This design was run with modified .lib files in place of the original ASAP7 PDK's. Gate delays, capacitances and power were changed (see the excerpt below), so these are not the results of the original ASAP7. The PDK's .lef, .gds and wire RC files are unchanged.

--- src/rtl/gci_std_display_vram_read_scheduler.sv ---
// Display-side VRAM read sequencer: burst reads into a pixel FIFO, pops on pixel request, frame flush and underflow.
// Optional macro GCI_STD_DISPLAY_VRAM_READ_UNDERFLOW_CNT_EN adds the saturating oUNDERFLOW_CNT output.
module gci_std_display_vram_read_scheduler #(
  parameter int P_MEM_ADDR_N = 23,
  parameter int P_BASE_ADDR  = 0,
  parameter int P_H_PIXELS   = 640,
  parameter int P_V_LINES    = 480,
  parameter int P_BURST_LEN  = 16,
  parameter int P_FIFO_DEPTH = 64
) (
  input  logic                    iDISP_CLOCK,
  input  logic                    inRESET,
  input  logic                    iRESET_SYNC,
  input  logic                    iRD_ENA,
  input  logic                    iRD_SYNC,
  output logic                    oRD_VALID,
  output logic [9:0]              oRD_DATA_R,
  output logic [9:0]              oRD_DATA_G,
  output logic [9:0]              oRD_DATA_B,
  output logic                    oUNDERFLOW,
  output logic                    oIF_REQ,
  input  logic                    iIF_ACK,
  output logic                    oIF_FINISH,
  output logic                    oIF_ENA,
  input  logic                    iIF_BUSY,
  output logic [P_MEM_ADDR_N-1:0] oIF_ADDR,
  input  logic                    iIF_VALID,
  input  logic [31:0]             iIF_DATA
`ifdef GCI_STD_DISPLAY_VRAM_READ_UNDERFLOW_CNT_EN
  ,
  output logic [15:0]             oUNDERFLOW_CNT
`endif
);

  localparam int L_PW = $clog2(P_FIFO_DEPTH);
  localparam int L_CW = L_PW + 1;
  localparam int L_BW = $clog2(P_BURST_LEN) + 1;
  localparam logic [P_MEM_ADDR_N-1:0] L_BASE = P_MEM_ADDR_N'(P_BASE_ADDR);
  localparam logic [P_MEM_ADDR_N-1:0] L_LAST = P_MEM_ADDR_N'(P_BASE_ADDR + P_H_PIXELS * P_V_LINES - 1);
  localparam logic [L_BW-1:0] L_BURST    = L_BW'(P_BURST_LEN);
  localparam logic [L_BW-1:0] L_BURST_M1 = L_BW'(P_BURST_LEN - 1);
  localparam logic [L_CW-1:0] L_ROOM     = L_CW'(P_FIFO_DEPTH - P_BURST_LEN);

  typedef enum logic [2:0] {ST_IDLE, ST_REQ, ST_ISSUE, ST_WAIT, ST_FIN} state_t;

  state_t                  r_state, w_next;
  logic [P_MEM_ADDR_N-1:0] r_addr;
  logic [L_BW-1:0]         r_issued, r_recv;
  logic                    r_pending;
  logic [L_CW-1:0]         r_count;
  logic [L_PW-1:0]         r_wptr, r_rptr;
  logic [31:0]             r_mem [P_FIFO_DEPTH];
  logic                    r_rd_valid;
  logic [29:0]             r_rd_data;
  logic                    r_underflow;

  logic            w_in_burst, w_accept, w_flush, w_set_pending, w_push;
  logic            w_rd_req, w_pop, w_uflow;
  logic [L_BW-1:0] w_outstanding;
  logic [L_CW-1:0] w_reserved;
  logic            w_unused_data;

  assign w_unused_data = &{1'b0, iIF_DATA[31:30]};

  assign w_in_burst    = (r_state == ST_ISSUE) || (r_state == ST_WAIT);
  assign w_accept      = (r_state == ST_ISSUE) && !iIF_BUSY;
  // Outside a burst a frame sync clears at once; inside one it is deferred to FIN.
  assign w_flush       = (iRD_SYNC && !w_in_burst) || ((r_state == ST_FIN) && r_pending);
  assign w_set_pending = iRD_SYNC && w_in_burst;
  assign w_push        = iIF_VALID && w_in_burst && !r_pending && !w_set_pending;
  assign w_rd_req      = iRD_ENA && !iRD_SYNC && !r_pending;
  assign w_pop         = w_rd_req && (r_count != '0);
  assign w_uflow       = w_rd_req && (r_count == '0);
  assign w_outstanding = r_issued - r_recv;
  assign w_reserved    = r_count + L_CW'(w_outstanding);

  always_comb begin
    w_next = r_state;
    case (r_state)
      ST_IDLE:  if (!r_pending && !iRD_SYNC && (w_reserved <= L_ROOM)) w_next = ST_REQ;
      ST_REQ:   if (iIF_ACK) w_next = ST_ISSUE;
      ST_ISSUE: if (w_accept && (r_issued == L_BURST_M1)) w_next = ST_WAIT;
      ST_WAIT:  if ((r_recv == L_BURST) || (iIF_VALID && (r_recv == L_BURST_M1))) w_next = ST_FIN;
      ST_FIN:   w_next = ST_IDLE;
      default:  w_next = ST_IDLE;
    endcase
  end

  assign oIF_REQ    = (r_state == ST_REQ);
  assign oIF_ENA    = (r_state == ST_ISSUE);
  assign oIF_ADDR   = (r_state == ST_ISSUE) ? r_addr : '0;
  assign oIF_FINISH = (r_state == ST_FIN);
  assign oRD_VALID  = r_rd_valid;
  assign oRD_DATA_R = r_rd_data[29:20];
  assign oRD_DATA_G = r_rd_data[19:10];
  assign oRD_DATA_B = r_rd_data[9:0];
  assign oUNDERFLOW = r_underflow;

  always_ff @(posedge iDISP_CLOCK) begin
    if (w_push) r_mem[r_wptr] <= iIF_DATA;
  end

  always_ff @(posedge iDISP_CLOCK or negedge inRESET) begin
    if (!inRESET) begin
      r_state <= ST_IDLE;  r_addr <= L_BASE;  r_issued <= '0;  r_recv <= '0;
      r_pending <= 1'b0;   r_count <= '0;     r_wptr <= '0;    r_rptr <= '0;
      r_rd_valid <= 1'b0;  r_rd_data <= '0;   r_underflow <= 1'b0;
    end else if (iRESET_SYNC) begin
      r_state <= ST_IDLE;  r_addr <= L_BASE;  r_issued <= '0;  r_recv <= '0;
      r_pending <= 1'b0;   r_count <= '0;     r_wptr <= '0;    r_rptr <= '0;
      r_rd_valid <= 1'b0;  r_rd_data <= '0;   r_underflow <= 1'b0;
    end else begin
      r_state <= w_next;
      if (w_flush) r_addr <= L_BASE;
      else if (w_accept) r_addr <= (r_addr == L_LAST) ? L_BASE : r_addr + P_MEM_ADDR_N'(1);
      if (r_state == ST_FIN) begin
        r_issued  <= '0;
        r_recv    <= '0;
        r_pending <= 1'b0;
      end else begin
        if (w_accept) r_issued <= r_issued + L_BW'(1);
        if (iIF_VALID && w_in_burst) r_recv <= r_recv + L_BW'(1);
        if (w_set_pending) r_pending <= 1'b1;
      end
      if (w_flush) begin
        r_count <= '0;
        r_wptr  <= '0;
        r_rptr  <= '0;
      end else begin
        if (w_push) r_wptr <= r_wptr + L_PW'(1);
        if (w_pop)  r_rptr <= r_rptr + L_PW'(1);
        case ({w_push, w_pop})
          2'b10:   r_count <= r_count + L_CW'(1);
          2'b01:   r_count <= r_count - L_CW'(1);
          default: r_count <= r_count;
        endcase
      end
      r_rd_valid <= w_pop;
      r_rd_data  <= w_pop ? r_mem[r_rptr][29:0] : '0;
      if (w_uflow) r_underflow <= 1'b1;
    end
  end

`ifdef GCI_STD_DISPLAY_VRAM_READ_UNDERFLOW_CNT_EN
  logic [15:0] r_uf_cnt;
  always_ff @(posedge iDISP_CLOCK or negedge inRESET) begin
    if (!inRESET) r_uf_cnt <= '0;
    else if (iRESET_SYNC) r_uf_cnt <= '0;
    else if (w_uflow && (r_uf_cnt != 16'hFFFF)) r_uf_cnt <= r_uf_cnt + 16'd1;
  end
  assign oUNDERFLOW_CNT = r_uf_cnt;
`endif

endmodule

--- config.mk ---
export PLATFORM = asap7
export DESIGN_NAME = gci_std_display_vram_read_scheduler
export DESIGN_NICKNAME = d
export VERILOG_FILES = /design/src/rtl/gci_std_display_vram_read_scheduler.sv
export SDC_FILE = /design/constraint.sdc
export NUM_CORES = 2
export LEC_CHECK = 0
export ABC_AREA = 1
export BUFFER_PORTS_ARGS = -buffer_cell BUFx2_ASAP7_75t_R
export CAP_MARGIN = 40
export CORE_MARGIN = 1
export CORE_UTILIZATION = 45
export CORNER = WC
export CTS_CLUSTER_SIZE = 30
export DETAILED_ROUTE_END_ITERATION = 10
export PLACE_DENSITY = 0.67
export SLEW_MARGIN = 10
export SYNTH_ARGS = -nofsm -noshare
export SYNTH_HDL_FRONTEND = slang
export SYNTH_SLANG_ARGS = --single-unit
export WC_NLDM_LIB_FILES = /design/modified/asap7sc7p5t_AO_RVT_SS_nldm_211120.lib /design/modified/asap7sc7p5t_INVBUF_RVT_SS_nldm_220122.lib /design/modified/asap7sc7p5t_OA_RVT_SS_nldm_211120.lib /design/modified/asap7sc7p5t_SIMPLE_RVT_SS_nldm_211120.lib /design/modified/asap7sc7p5t_SEQ_RVT_SS_nldm_220123.lib
--- constraint.sdc ---
# times in ps, capacitances in fF
create_clock -name iDISP_CLOCK -period 570 [get_ports iDISP_CLOCK]
set_clock_uncertainty 5 [all_clocks]
set_input_delay 28.5 -clock iDISP_CLOCK [delete_from_list [all_inputs] [get_ports iDISP_CLOCK]]
set_output_delay 28.5 -clock iDISP_CLOCK [all_outputs]
set_load 1 [all_outputs]
--- asap7_excerpts/config.mk ---
# From asap7/config.mk (excerpt)
# A value set with ?= is a default, which the design's own settings replace.
export DONT_USE_CELLS          = *x1p*_ASAP7* *xp*_ASAP7*
export DONT_USE_CELLS          += SDF* ICG*
export IO_PLACER_H             ?= M4
export IO_PLACER_V             ?= M5
export PLACE_DENSITY ?= 0.60
export MIN_ROUTING_LAYER       ?= M2
export MIN_CLK_ROUTING_LAYER   ?= M4
export MAX_ROUTING_LAYER       ?= M7
--- asap7_excerpts/tech.lef ---
# From asap7/lef/asap7_tech_1x_201209.lef (excerpt)
LAYER M1
  TYPE ROUTING ;
  DIRECTION VERTICAL ;
  PITCH 0.036 ;
  WIDTH 0.018 ;
END M1
LAYER M2
  TYPE ROUTING ;
  DIRECTION HORIZONTAL ;
  WIDTH 0.018 ;
  PITCH 0.045 0.036 ;
END M2
LAYER M3
  TYPE ROUTING ;
  DIRECTION VERTICAL ;
  PITCH 0.036 ;
  WIDTH 0.018 ;
END M3
LAYER M4
  TYPE ROUTING ;
  DIRECTION HORIZONTAL ;
  PITCH 0.048 ;
  WIDTH 0.024 ;
END M4
LAYER M5
  TYPE ROUTING ;
  DIRECTION VERTICAL ;
  PITCH 0.048 ;
  WIDTH 0.024 ;
END M5
LAYER M6
  TYPE ROUTING ;
  DIRECTION HORIZONTAL ;
  PITCH 0.064 ;
  WIDTH 0.032 ;
END M6
LAYER M7
  TYPE ROUTING ;
  DIRECTION VERTICAL ;
  PITCH 0.064 ;
  WIDTH 0.032 ;
  TYPE ROUTING ;
  DIRECTION VERTICAL ;
END M7
# From asap7/lef/asap7sc7p5t_28_R_1x_220121a.lef (excerpt)
SITE asap7sc7p5t
  CLASS CORE ;
  SIZE 0.054 BY 0.270 ;
END asap7sc7p5t
--- asap7_excerpts/setRC.tcl ---
# From asap7/setRC.tcl (excerpt)
# Resistance in kohm and capacitance in fF, per um of wire. Final timing uses extracted values instead.
set_layer_rc -layer M2 -resistance 4.62311E-02 -capacitance 1.84542E-01
set_layer_rc -layer M3 -resistance 3.63251E-02 -capacitance 1.53955E-01
set_layer_rc -layer M4 -resistance 2.03083E-02 -capacitance 1.89434E-01
set_layer_rc -layer M5 -resistance 1.93005E-02 -capacitance 1.71593E-01
set_layer_rc -layer M6 -resistance 1.18619E-02 -capacitance 1.76146E-01
set_layer_rc -layer M7 -resistance 1.25311E-02 -capacitance 1.47030E-01
set_wire_rc -signal -resistance 3.23151E-02 -capacitance 1.73323E-01
set_wire_rc -clock -resistance 5.13971E-02 -capacitance 1.44549E-01
--- asap7_excerpts/modified/cells.lib ---
/* modified .lib: these are not the original PDK's values */
/* Excerpt of the modified library that the flow read. Cells: for some kinds of gate, the type with
   the most instances after synthesis. It also covers part of the worst setup path after layout.
   Delay tables are given for some arcs of that path, cut to the rows and columns near its slews and
   loads. Of an arc's conditions, only those that set its delay on the path are kept. Further tables
   are examples, with their first few index points only. All files have the units and conditions of
   the first. Everything else is left out. */
/* /design/modified/asap7sc7p5t_AO_RVT_SS_nldm_211120.lib (modified) */
library (asap7sc7p5t_AO_RVT_SS_nldm_211120) {
  delay_model : table_lookup;
  capacitive_load_unit (1,ff);
  leakage_power_unit : "1pW";
  time_unit : "1ps";
  voltage_unit : "1V";
  input_threshold_pct_fall : 50;
  input_threshold_pct_rise : 50;
  nom_voltage : 0.63;
  output_threshold_pct_fall : 50;
  output_threshold_pct_rise : 50;
  slew_lower_threshold_pct_fall : 10;
  slew_lower_threshold_pct_rise : 10;
  slew_upper_threshold_pct_fall : 90;
  slew_upper_threshold_pct_rise : 90;
  lu_table_template (delay_template_7x7_x1) {
    variable_1 : input_net_transition;
    variable_2 : total_output_net_capacitance;
  }
  power_lut_template (power_template_7x7_x1) {
    variable_1 : input_transition_time;
    variable_2 : total_output_net_capacitance;
  }
  cell (AO21x1_ASAP7_75t_R) {
    area : 0.08748;
    leakage_power () {
      value : 1436.01;
    }
    pin (Y) {
      direction : output;
      function : "(A1 * A2) + (B)";
      internal_power () {
        related_pin : "B";
        when : "(!A1 * !A2)";
        rise_power (power_template_7x7_x1) {
          index_1 ("5, 10, 20");
          index_2 ("0.72, 1.44");
          values ( \
            "0.0776134, 0.0801594", \
            "0.0753652, 0.0780098", \
            "0.0712316, 0.0735715" \
          );
        }
      }
    }
    pin (A1) {
      direction : input;
      capacitance : 0.488781;
    }
    pin (A2) {
      direction : input;
      capacitance : 0.501839;
    }
    pin (B) {
      direction : input;
      capacitance : 0.502684;
    }
  }
  cell (AOI21x1_ASAP7_75t_R) {
    area : 0.11664;
    pin (Y) {
      direction : output;
      function : "(!A1 * !B) + (!A2 * !B)";
      timing () {
        related_pin : "A2";
        timing_sense : negative_unate;
        timing_type : combinational;
        cell_fall (delay_template_7x7_x1) {
          index_1 ("20, 40");
          index_2 ("0.72, 1.44");
          values ( \
            "11.4715, 14.0655", \
            "14.5388, 17.582" \
          );
        }
      }
    }
    pin (A1) {
      direction : input;
      capacitance : 0.977977;
    }
    pin (A2) {
      direction : input;
      capacitance : 0.841084;
    }
    pin (B) {
      direction : input;
      capacitance : 1.01303;
    }
  }
}
/* /design/modified/asap7sc7p5t_INVBUF_RVT_SS_nldm_220122.lib (modified) */
library (asap7sc7p5t_INVBUF_RVT_SS_nldm_211120) {
  lu_table_template (delay_template_7x7_x1) {
    variable_1 : input_net_transition;
    variable_2 : total_output_net_capacitance;
  }
  cell (BUFx2_ASAP7_75t_R) {
    area : 0.0729;
    leakage_power () {
      value : 1603.02;
    }
    pin (Y) {
      direction : output;
      function : "A";
    }
    pin (A) {
      direction : input;
      capacitance : 0.410265;
    }
  }
  cell (BUFx3_ASAP7_75t_R) {
    area : 0.08748;
    pin (Y) {
      direction : output;
      function : "A";
      timing () {
        related_pin : "A";
        timing_sense : positive_unate;
        timing_type : combinational;
        cell_rise (delay_template_7x7_x1) {
          index_1 ("40, 80");
          index_2 ("1.44, 2.88");
          values ( \
            "38.2489, 42.5169", \
            "49.212, 53.656" \
          );
        }
      }
    }
    pin (A) {
      direction : input;
      capacitance : 0.476043;
    }
  }
  cell (INVx1_ASAP7_75t_R) {
    area : 0.04374;
    leakage_power () {
      value : 1067.81;
    }
    pin (Y) {
      direction : output;
      function : "!A";
    }
    pin (A) {
      direction : input;
      capacitance : 0.503526;
    }
  }
  cell (INVx2_ASAP7_75t_R) {
    area : 0.05832;
    pin (Y) {
      direction : output;
      function : "!A";
      timing () {
        related_pin : "A";
        timing_sense : negative_unate;
        timing_type : combinational;
        cell_rise (delay_template_7x7_x1) {
          index_1 ("40, 80");
          index_2 ("1.44, 2.88");
          values ( \
            "26.5543, 36.1996", \
            "35.0798, 48.4426" \
          );
        }
      }
    }
    pin (A) {
      direction : input;
      capacitance : 0.965143;
    }
  }
}
/* /design/modified/asap7sc7p5t_OA_RVT_SS_nldm_211120.lib (modified) */
library (asap7sc7p5t_OA_RVT_SS_nldm_211120) {
  lu_table_template (delay_template_7x7_x1) {
    variable_1 : input_net_transition;
    variable_2 : total_output_net_capacitance;
  }
  cell (OA21x2_ASAP7_75t_R) {
    area : 0.10206;
    leakage_power () {
      value : 2171.24;
    }
    pin (Y) {
      direction : output;
      function : "(A1 * B) + (A2 * B)";
    }
    pin (A1) {
      direction : input;
      capacitance : 0.492485;
    }
    pin (A2) {
      direction : input;
      capacitance : 0.521207;
    }
    pin (B) {
      direction : input;
      capacitance : 0.510344;
    }
  }
  cell (OAI21x1_ASAP7_75t_R) {
    area : 0.11664;
    pin (Y) {
      direction : output;
      function : "(!A1 * !A2) + (!B)";
      timing () {
        related_pin : "A2";
        timing_sense : negative_unate;
        timing_type : combinational;
        cell_rise (delay_template_7x7_x1) {
          index_1 ("10, 20, 40");
          index_2 ("1.44, 2.88");
          values ( \
            "20.9956, 30.1969", \
            "23.5581, 32.7193", \
            "28.2691, 37.8724" \
          );
        }
      }
    }
    pin (A1) {
      direction : input;
      capacitance : 0.98711;
    }
    pin (A2) {
      direction : input;
      capacitance : 0.839392;
    }
    pin (B) {
      direction : input;
      capacitance : 1.12086;
    }
  }
}
/* /design/modified/asap7sc7p5t_SIMPLE_RVT_SS_nldm_211120.lib (modified) */
library (asap7sc7p5t_SIMPLE_RVT_SS_nldm_211120) {
  lu_table_template (delay_template_7x7_x1) {
    variable_1 : input_net_transition;
    variable_2 : total_output_net_capacitance;
  }
  power_lut_template (power_template_7x7_x1) {
    variable_1 : input_transition_time;
    variable_2 : total_output_net_capacitance;
  }
  cell (AND3x1_ASAP7_75t_R) {
    area : 0.08748;
    leakage_power () {
      value : 2050.61;
    }
    pin (Y) {
      direction : output;
      function : "(A * B * C)";
      timing () {
        related_pin : "A";
        timing_sense : positive_unate;
        timing_type : combinational;
        cell_rise (delay_template_7x7_x1) {
          index_1 ("5, 10");
          index_2 ("0.72, 1.44");
          values ( \
            "34.3048, 40.5453", \
            "35.5997, 41.8034" \
          );
        }
      }
    }
    pin (A) {
      direction : input;
      capacitance : 0.510261;
    }
    pin (B) {
      direction : input;
      capacitance : 0.475354;
    }
    pin (C) {
      direction : input;
      capacitance : 0.474619;
    }
  }
  cell (FAx1_ASAP7_75t_R) {
    area : 0.20412;
    leakage_power () {
      value : 2615.4;
    }
    pin (CON) {
      direction : output;
      function : "(!A * !B) + (!A * !CI) + (!B * !CI)";
      timing () {
        related_pin : "CI";
        timing_sense : negative_unate;
        timing_type : combinational;
        when : "(!A * B)";
        cell_rise (delay_template_7x7_x1) {
          index_1 ("10, 20, 40");
          index_2 ("0.72, 1.44, 2.88");
          values ( \
            "27.2583, 36.1088, 53.3724", \
            "29.772, 38.629, 55.9793", \
            "35.4879, 44.2127, 61.7392" \
          );
        }
      }
    }
    pin (SN) {
      direction : output;
      function : "(A * B * !CI) + (A * !B * CI) + (!A * B * CI) + (!A * !B * !CI)";
    }
    pin (A) {
      direction : input;
      capacitance : 1.96726;
    }
    pin (B) {
      direction : input;
      capacitance : 2.15253;
    }
    pin (CI) {
      direction : input;
      capacitance : 1.63344;
    }
  }
  cell (NAND2x1_ASAP7_75t_R) {
    area : 0.08748;
    leakage_power () {
      value : 1529.85;
    }
    pin (Y) {
      direction : output;
      function : "(!A) + (!B)";
      timing () {
        related_pin : "B";
        timing_sense : negative_unate;
        timing_type : combinational;
        cell_fall (delay_template_7x7_x1) {
          index_1 ("10, 20, 40");
          index_2 ("0.72, 1.44");
          values ( \
            "8.44976, 10.9934", \
            "10.7853, 13.6837", \
            "13.9215, 17.9017" \
          );
        }
      }
    }
    pin (A) {
      direction : input;
      capacitance : 0.795413;
    }
    pin (B) {
      direction : input;
      capacitance : 0.795022;
    }
  }
  cell (NOR2x1_ASAP7_75t_R) {
    area : 0.08748;
    leakage_power () {
      value : 2191.1;
    }
    pin (Y) {
      direction : output;
      function : "(!A * !B)";
      internal_power () {
        related_pin : "B";
        rise_power (power_template_7x7_x1) {
          index_1 ("5, 10");
          index_2 ("0.72, 1.44, 2.88");
          values ( \
            "0.180854, 0.183486, 0.184931", \
            "0.176005, 0.179162, 0.181803" \
          );
        }
      }
    }
    pin (A) {
      direction : input;
      capacitance : 0.742762;
    }
    pin (B) {
      direction : input;
      capacitance : 0.754967;
    }
  }
  cell (NOR2x2_ASAP7_75t_R) {
    area : 0.1458;
    pin (Y) {
      direction : output;
      function : "(!A * !B)";
      timing () {
        related_pin : "B";
        timing_sense : negative_unate;
        timing_type : combinational;
        cell_fall (delay_template_7x7_x1) {
          index_1 ("40, 80, 160");
          index_2 ("1.44, 2.88, 5.76");
          values ( \
            "16.6112, 20.7924, 27.2794", \
            "22.453, 28.2902, 37.2505", \
            "30.8787, 38.9626, 51.4893" \
          );
        }
      }
    }
    pin (A) {
      direction : input;
      capacitance : 1.43;
    }
    pin (B) {
      direction : input;
      capacitance : 1.5225;
    }
  }
  cell (OR3x1_ASAP7_75t_R) {
    area : 0.08748;
    leakage_power () {
      value : 1309.9;
    }
    pin (Y) {
      direction : output;
      function : "(A) + (B) + (C)";
      timing () {
        related_pin : "A";
        timing_sense : positive_unate;
        timing_type : combinational;
        cell_rise (delay_template_7x7_x1) {
          index_1 ("5, 10");
          index_2 ("0.72, 1.44, 2.88");
          values ( \
            "23.486, 29.4358, 40.8369", \
            "25.6151, 31.5942, 43.049" \
          );
        }
      }
    }
    pin (A) {
      direction : input;
      capacitance : 0.587622;
    }
    pin (B) {
      direction : input;
      capacitance : 0.546666;
    }
    pin (C) {
      direction : input;
      capacitance : 0.547224;
    }
  }
  cell (TIEHIx1_ASAP7_75t_R) {
    area : 0.04374;
    leakage_power () {
      value : 1.42194;
    }
    pin (H) {
      direction : output;
      function : "1";
    }
  }
  cell (XNOR2x2_ASAP7_75t_R) {
    area : 0.16038;
    pin (Y) {
      direction : output;
      function : "(A * B) + (!A * !B)";
      timing () {
        related_pin : "A";
        timing_sense : negative_unate;
        timing_type : combinational;
        when : "!B";
        cell_fall (delay_template_7x7_x1) {
          index_1 ("80, 160");
          index_2 ("1.44, 2.88, 5.76");
          values ( \
            "83.7038, 90.3033, 100.923", \
            "98.9562, 105.495, 116.133" \
          );
        }
      }
    }
    pin (A) {
      direction : input;
      capacitance : 0.748819;
    }
    pin (B) {
      direction : input;
      capacitance : 0.712797;
    }
  }
  cell (XOR2x2_ASAP7_75t_R) {
    area : 0.16038;
    leakage_power () {
      value : 5431.02;
    }
    pin (Y) {
      direction : output;
      function : "(A * !B) + (!A * B)";
    }
    pin (A) {
      direction : input;
      capacitance : 0.703222;
    }
    pin (B) {
      direction : input;
      capacitance : 0.747959;
    }
  }
}
/* /design/modified/asap7sc7p5t_SEQ_RVT_SS_nldm_220123.lib (modified) */
library (asap7sc7p5t_SEQ_RVT_SS_nldm_220123) {
  lu_table_template (delay_template_7x7) {
    variable_1 : input_net_transition;
    variable_2 : total_output_net_capacitance;
  }
  power_lut_template (passive_power_template_7x1) {
    variable_1 : input_transition_time;
  }
  cell (DFFASRHQNx1_ASAP7_75t_R) {
    area : 0.37908;
    pin (QN) {
      direction : output;
      function : "IQN";
      timing () {
        related_pin : "CLK";
        timing_sense : non_unate;
        timing_type : rising_edge;
        cell_fall (delay_template_7x7) {
          index_1 ("20, 40, 80");
          index_2 ("1.44, 2.88");
          values ( \
            "97.1343, 111.622", \
            "104.177, 118.674", \
            "115.45, 129.948" \
          );
        }
      }
    }
    pin (CLK) {
      direction : input;
      capacitance : 0.460021;
    }
    pin (D) {
      direction : input;
      capacitance : 0.55948;
    }
    pin (RESETN) {
      direction : input;
      capacitance : 0.746267;
    }
    pin (SETN) {
      direction : input;
      capacitance : 1.08799;
    }
    ff (IQN,IQNN) {
      clear : "!SETN";
      clocked_on : "CLK";
      next_state : "!D";
      preset : "!RESETN";
    }
  }
  cell (DFFHQNx1_ASAP7_75t_R) {
    area : 0.2916;
    leakage_power () {
      value : 4281.61;
    }
    pin (QN) {
      direction : output;
      function : "IQN";
    }
    pin (CLK) {
      direction : input;
      capacitance : 0.473436;
      internal_power () {
        when : "(!D * !QN)";
        fall_power (passive_power_template_7x1) {
          index_1 ("5, 10");
          values ( \
            "0.333963, 0.332407" \
          );
        }
      }
    }
    pin (D) {
      direction : input;
      capacitance : 0.55621;
    }
    ff (IQN,IQNN) {
      clocked_on : "CLK";
      next_state : "!D";
    }
  }
}
Results with the modified .lib:
=== Word-level counts from Yosys, hierarchy flattened ===
Memories as Yosys holds them, arrays and structs flattened.
Cells that the tools add are included.

* Bits in registers: 88
* Bits in latches: 0
* Bits in writable memories: 2048
* ROM bits: 0
* Input port bits: 40
* Output and inout port bits: 58
* Logic and storage cells: 107
* Memories kept: 1

* $add $sub $neg: 9
* Multiply operators: 0
* Div/mod/pow operators: 0
* Magnitude comparators: 1
* Equality and inequality tests: 14
* Shift operators: 0
* Mux-type cells: 36
* Bitwise gates (word level): 0
* Reductions and logical operators: 35

{| class="wikitable"
|+ Memories
! name !! words !! bits a word !! rd ports !! clocked after memory_dff !! wr ports !! RTL line !! source
|-
| r_mem || 64 || 32 || 1 || 0 || 1 || 52 || <nowiki>logic [31:0] r_mem [P_FIFO_DEPTH];</nowiki>
|}

{| class="wikitable"
|+ Operator list
! cell !! number
|-
| 2-to-1 mux 23 bit || 5
|-
| 2-to-1 mux 30 bit || 2
|-
| 2-to-1 mux 6 bit || 6
|-
| 2-to-1 mux 5 bit || 6
|-
| adder 23 x 1 -> 23 bit (second input constant) || 1
|-
| equality test 23 x 19 -> 1 bit (second input constant) || 1
|-
| nonzero test 3 bit || 6
|-
| logical AND 1 bit || 15
|-
| 2-to-1 mux 3 bit || 5
|-
| 2-to-1 mux 7 bit || 2
|-
| case mux 7 bit (2 select lines) || 1
|-
| adder 6 x 1 -> 6 bit (second input constant) || 2
|-
| case mux 3 bit (4 select lines) || 1
|-
| adder 5 x 1 -> 5 bit (second input constant) || 2
|-
| equality test 5 x 4 -> 1 bit (second input constant) || 2
|-
| != test 3 x 2 -> 1 bit (second input constant) || 3
|-
| 2-to-1 mux 1 bit || 8
|-
| adder 7 x 1 -> 7 bit (second input constant) || 1
|-
| adder 7 x 5 -> 7 bit || 1
|-
| less-or-equal comparator 7 x 6 -> 1 bit (second input constant) || 1
|-
| zero test 7 bit || 1
|-
| nonzero test 7 bit || 1
|-
| subtractor 7 x 1 -> 7 bit (second input constant) || 1
|-
| equality test 3 x 2 -> 1 bit (second input constant) || 2
|-
| other kinds (13) || 19
|}

=== Depth between registers and ports, before layout ===
* Depth after elaboration: 9
* Depth in mapped cells: 18
* Depth with buffers taken out: 18

=== Worst setup path after synthesis ===
No wires, ideal clock.

* Path kind: reg2reg
* Start point: register r_issued[0]
* End point: register r_state[0]
* Setup time: 35.2 ps
* Data arrival time: 595.4 ps
* Data required time: 529.8 ps
* Slack: -65.6 ps
* Cell stages (with the launch flop): 16
* Buffers on the path: 0
* Period minus slack after synthesis: 635.6 ps
* Path through: DFFASRHQNx1 INVx1 NOR2x1 FAx1 XNOR2x2 NAND2x1 NAND2x1 FAx1 INVx1 NAND3x1 NAND2x1 AOI22x1 AOI21x1 AOI21x1 NOR3x1 NOR2x1

* Longest elaborated chain between the ends: 6
* Elaborated cells between the ends (all ways): 9
* Classes of those cells: 2 x add/sub; 1 x order compare; 3 x eq/ne; 3 x reduce/logical

{| class="wikitable"
|+ RTL lines
! item !! RTL line !! source
|-
| from (decl) || 48 || <nowiki>logic [L_BW-1:0] r_issued, r_recv;</nowiki>
|-
| from (signal assigned) || 121 || <nowiki>if (w_accept) r_issued <= r_issued + L_BW'(1);</nowiki>
|-
| subtractor 5 bit || 74 || <nowiki>assign w_outstanding = r_issued - r_recv;</nowiki>
|-
| adder 7 x 5 -> 7 bit || 75 || <nowiki>assign w_reserved = r_count + L_CW'(w_outstanding);</nowiki>
|-
| less-or-equal comparator 7 x 6 -> 1 bit || 80 || <nowiki>ST_IDLE: if (!r_pending && !iRD_SYNC && (w_reserved <= L_ROOM)) w_next = ST_REQ;</nowiki>
|-
| logical AND 1 bit || 80 ||
|-
| != test 3 bit (no line) || n/a ||
|-
| AND reduction 4 bit (no line) (*) || n/a ||
|-
| to (signal assigned) || 113 || <nowiki>r_state <= w_next;</nowiki>
|-
| to (decl) || 46 || <nowiki>state_t r_state, w_next;</nowiki>
|}

Mark *: on every way between the ends. The rest lies on a longest branch, timed or not.
A chain may end at the register's enable or synchronous reset.

=== Final worst setup path ===
Same ends and word-level chain as after synthesis.

=== Use of the excerpt's cells after synthesis ===
{| class="wikitable"
|+ Cells by type
! cell !! number !! area (sq um)
|-
| AO21x1 || 2394 || 209.427
|-
| DFFHQNx1 || 1920 || 559.872
|-
| NOR2x1 || 1557 || 136.206
|-
| OA21x2 || 1065 || 108.694
|-
| BUFx2 || 898 || 65.464
|-
| NAND2x1 || 740 || 64.735
|-
| INVx1 || 521 || 22.789
|-
| AOI21x1 || 233 || 27.177
|-
| AND3x1 || 100 || 8.748
|-
| OAI21x1 || 92 || 10.731
|-
| DFFASRHQNx1 || 88 || 33.359
|-
| BUFx3 || 73 || 6.386
|-
| OR3x1 || 68 || 5.949
|-
| INVx2 || 12 || 0.700
|-
| XOR2x2 || 6 || 0.962
|-
| NOR2x2 || 5 || 0.729
|-
| FAx1 || 3 || 0.612
|-
| XNOR2x2 || 1 || 0.160
|-
| TIEHIx1 || 1 || 0.044
|-
| other types (33) || 478 || 69.445
|-
| total || 10255 || 1332.189
|}

=== Cell delays on the worst setup path of the routed design ===
Extracted parasitics: loads include the wires, and delays are computed at the effective capacitance, not at the whole load.

* Path kind: reg2reg
* Launch clock arrival: 177.6 ps

{| class="wikitable"
|+ Arcs
! cell !! arc !! transitions !! input wire delay (ps) !! input transition (ps) !! fanout !! load (fF) !! arc delay (ps)
|-
| DFFASRHQNx1 || CLK to QN || rise to fall || 0.0 || 21.9 || 2 || 1.77 || 101.1
|-
| INVx2 || A to Y || fall to rise || 0.1 || 49.8 || 2 || 2.26 || 34.5
|-
| NOR2x2 || B to Y || rise to fall || 0.3 || 41.3 || 2 || 2.47 || 19.7
|-
| FAx1 || CI to SN || fall to rise || 0.3 || 23.4 || 2 || 1.81 || 80.1
|-
| XNOR2x2 || A to Y || rise to fall || 0.2 || 96.8 || 2 || 1.53 || 87.3
|-
| NAND2x1 || B to Y || fall to rise || 0.1 || 24.3 || 1 || 1.80 || 20.7
|-
| NAND2x2 || B to Y || rise to fall || 0.2 || 29.3 || 3 || 2.98 || 15.9
|-
| FAx1 || CI to CON || fall to rise || 0.2 || 18.0 || 2 || 1.18 || 34.9
|-
| BUFx3 || A to Y || rise to rise || 0.1 || 64.1 || 1 || 0.94 || 43.3
|-
| NAND2x1 || B to Y || rise to fall || 0.1 || 15.2 || 1 || 0.93 || 10.4
|-
| NAND2x1 || B to Y || fall to rise || 0.1 || 11.5 || 2 || 1.94 || 17.9
|-
| NAND2x1 || A to Y || rise to fall || 0.1 || 30.3 || 1 || 0.89 || 13.8
|-
| NAND2x1 || B to Y || fall to rise || 0.1 || 13.1 || 1 || 1.20 || 14.4
|-
| AOI21x1 || A2 to Y || rise to fall || 0.2 || 21.8 || 1 || 0.92 || 12.5
|-
| OAI21x1 || A2 to Y || fall to rise || 0.1 || 16.7 || 2 || 2.20 || 27.5
|-
| AOI21x1 || A1 to Y || rise to fall || 0.2 || 45.8 || 1 || 0.78 || 17.4
|-
| NOR2x1 || B to Y || fall to rise || 0.0 || 23.0 || 1 || 0.79 || 14.1
|}

* Data arrival time: 745.5 ps
* Data required time: 714.3 ps
* Slack: -31.1 ps

Results with the modified .lib:
==> results.md <==
Outcome:
- The flow ran to the end, but the final reports show violations.
- The final reports fail on setup timing.

Die:
- For this configuration, the core starts out at a cell density of 45.1%.
- The die is 56.4 µm tall.
- The core area is 2950 µm².
- Measured along the x axis, the die boundary spans 56.4 µm.
- The die covers 3180 µm².
- The top-level port count is 98.
- The cell row count is 201.

Worst hold path:
- The class of the tightest hold or removal check is input port to flip-flop.
- The worst hold path was traced through 6 stages.

Worst setup path:
- The required time of the worst setup path is 714 ps.
- The critical path class is flip-flop to flip-flop.
- The type of destination of the critical path is a flip-flop.
- The number of cells traversed by the worst register-to-register path is 16.
- The data arrival time of the worst path is 745 ps.
- The worst setup path is launched from a flip-flop.
- The biggest fanout along the worst timing path is 3.

Clocking:
- No sink is reached through more buffers than the 4 on the longest clock path.
- TritonCTS built the clock tree.
- The clock transition at the register clock pins on the worst setup and hold paths after CTS is 25 ps.
- The number of sinks driven by the clock tree is 2008.
- The clock root buffer master is BUFx16f.
- The H-tree depth reported by CTS is 4.
- TritonCTS created 142 clock buffers.
- The later-pin clock latency in the skew report is 180 ps.

STA:
- The max-slew violation total from the final report was 0.
- The total count of hold-check failures in the final report came to 0.
- On the final layout, the worst hold slack is 23.5 ps.
- The post-route clock period utilization is 105%.
- The peak clock frequency supported by timing is 1660 MHz.
- The final period demand of the worst path is 601 ps.
- Setup repair after global routing could not meet its margin everywhere.
- After layout, the worst setup slack is -31.1 ps.
- The total setup violations reported at the end of the flow is 23.
- The slew at the pin with the worst max-slew slack is 278 ps.
- Measured against its own limit, the worst slew margin works out to 13.1%.

Pwr:
- Power spread over the standard cell area amounts to 4740 nW/µm².
- The leakage power figure is 24400 nW.
- Across the VDD grid, the largest voltage drop is 5.17 mV.
- The total power draw is 6.95 mW.
- The fraction of power spent switching nets is 25.9%.
- Internal power comes to 5.12 mW.
- The share of total power dissipated in combinational logic is 13.9%.
- The register share of total power is 36.1%.
- The net switching power of the design is 1.80 mW.
- In this run, the clock network consumes 50.0% of the power.

Yosys:
- The sequential element share of the synthesized area is 44.5%.
- Summing every instance area after synthesis gives 1330 µm².
- In this run, synthesis produced a sequential element count of 2008.
- The number of distinct library cell variants in the gate-level netlist after synthesis is 52.
- Synthesis produced 10300 cells.
- A synthesized cell averages 0.130 µm².
- The number of warnings issued by yosys is 1.

Detailed routing:
- The first detailed-routing pass took 4 iterations.
- The post-detailed-routing wire length is 36800 µm.
- The routed via count divided by cell count is 8.64.
- The number of DRC markers in iteration 0 is 2359.
- After detailed routing, the number of remaining DRC violations is 0.
- The average wire length per cell after detail routing is 3.30 µm.
- The count of nets left with antenna violations once routing finished came out at 0.
- Detailed routing inserted a total of 96500 vias.

Run:
- The number of max-cap violations is 0.

Placement:
- The final weighted congestion in routability-driven placement is 0.596.
- The post-placement cell count is 10600.
- After legalization and detailed placement, the total HPWL measured 22700 µm.
- At the placement stage, the worst setup path has a slack of -34.6 ps.
- The number of port buffers is 95.

Layout:
- The net total in the final layout is 10500.
- The area added between synthesis and finish is 9.96%.
- The leading cell type in the layout, fill and taps excluded is AO21x1.
- In the layout the commonest cells are 2388 x AO21x1, 1920 x DFFHQNx1, 1556 x NOR2x1.
- Cells with a size suffix above 1 make up 23.0% of the layout.
- The final standard cell count with taps included and fillers excluded is 11200.
- The fraction of the core area covered by cells at the end of the flow is 49.6%.
- The repair_antennas step left the layout with diodes totalling 0.

Global route:
- The number of global-route vias before repair is 82500.
- The leftover overflow at the end of global routing is 0.
- Across every metal layer, demand over resource in global routing totals 13.1%.
- Entering global routing, the biggest net connects 74 pins.
- The global-route wire length before repair is 51400 µm.
area by class of cell:
cell class,instances,area (µm²)
Clock inverter,68,5.61
Tie cell,88,3.85
Tap cell,605,17.6
Clock buffer,175,65.4
Fill cell,13800,1490
Multi-Input combinational cell,6716,641
Sequential cell,2008,593
Timing Repair Buffer,963,113
Inverter,538,24.7
Timing Repair inverter,2,0.204
cell families after synthesis:
kind of cell | Yosys count | synth area share, %
DFF | 2008 | 44.5
xor gates and xnor gates | 7 | 0.0843
buffers and inverters | 1530 | 7.41
other | 1 | 0.00328
adders and majority gates | 4 | 0.0558
AOI/OAI and AO/OA | 4166 | 31.0
and+or+nand+nor | 2539 | 17.0
power by group through the flow:
stage / sequential (mW) / combinational (mW) / clock (mW)
6_report: 2.51 / 0.963 / 3.48
5_1_grt: 2.51 / 0.999 / 3.58
4_1_cts: 2.51 / 0.887 / 3.47
3_5_place_dp: 2.59 / 0.857 / 0
3_3_place_gp: 2.59 / 0.854 / 0
2_1_floorplan: 2.58 / 0.684 / 0
synth_stat cells, drive strengths merged:
cell type	instances	area, µm²
AO32	3	0.350
FA	3	0.612
AO22	16	2.11
AND5	3	0.350
AOI22	19	2.77
BUF	992	74.8
AND3	104	9.46
NAND3	18	3.02
MAJ	1	0.131
AO21	2395	210
OAI21	92	10.7
TIEHI	1	0.0437
OA211	61	7.12
AOI21	233	27.2
OA22	3	0.437
INV	538	23.9
NOR2	1562	137
AOI221	33	6.74
AND4	5	0.510
DFFHQN	1920	560
OAI22	24	3.50
DFFASRHQN	88	33.4
AND2	15	1.43
OR2	1	0.0875
XOR2	6	0.962
OA21	1065	109
OR3	68	5.95
OA221	5	1.17
AO221	202	29.5
OR4	4	0.408
NOR3	16	2.57
AOI211	14	2.45
NAND2	743	65.2
XNOR2	1	0.160
AO211	1	0.233
critical path, cell delays in order (launching register included):
cell and delay (ps):
DFFASRHQNx1 101, INVx2 35, NOR2x2 20, FAx1 80
XNOR2x2 87, NAND2x1 21, NAND2x2 16, FAx1 35
BUFx3 43, NAND2x1 10, NAND2x1 18, NAND2x1 14
NAND2x1 14, AOI21x1 12, OAI21x1 27, AOI21x1 17
NOR2x1 14
through the flow:
stage	setup TNS (ps)	area (µm²)
floorplan	-118	1340
global placement	-435	1360
detailed placement	-257	1360
CTS	-85.9	1440
global route	-457	1460
finish	-226	1460
worst paths after layout:
path	startpoint	to	slack (ps)
max in group asynchronous	inRESET	r_wptr[1]	433
min reg2reg	r_addr[7]	r_addr[7]	85
min in group asynchronous	inRESET	r_rd_data[18]	49
min	iIF_DATA[28]	r_mem[25][28]	24
max reg2reg	r_issued[0]	r_state[0]	-31
max	r_issued[0]	r_state[0]	-31
timing repair:
item,in CTS,in global routing
setup buffers,3,76
hold endpoints to repair,1958,0
endpoints found under the setup margin,102,199
gates cloned,0,30
pin swaps,12,54
hold buffers,172,0
metal layers:
metal / part of all wire [%] / vias to the layer above / wire [µm] / track usage, %
M7: 0 / - / 0 / 0
M6: 0.046 / 0 / 17 / 0
M5: 1.7 / 18 / 634 / 1.66
M4: 14 / 530 / 5010 / 2.97
M3: 48 / 7345 / 17700 / 26.9
M2: 37 / 53900 / 13500 / 32.3
M1: - / 34700 / - / -
sequential cells by signal (all words and copies together), names as in the netlist:
signal and count:
r_rptr 6, r_recv 5, r_wptr 6, r_issued 5, r_mem 1920, r_state 3, oUNDERFLOW 1, oRD_VALID 1
r_rd_data 30, r_count 7, r_pending 1, r_addr 23
Note: power is estimated with default switching activity, not from simulation.
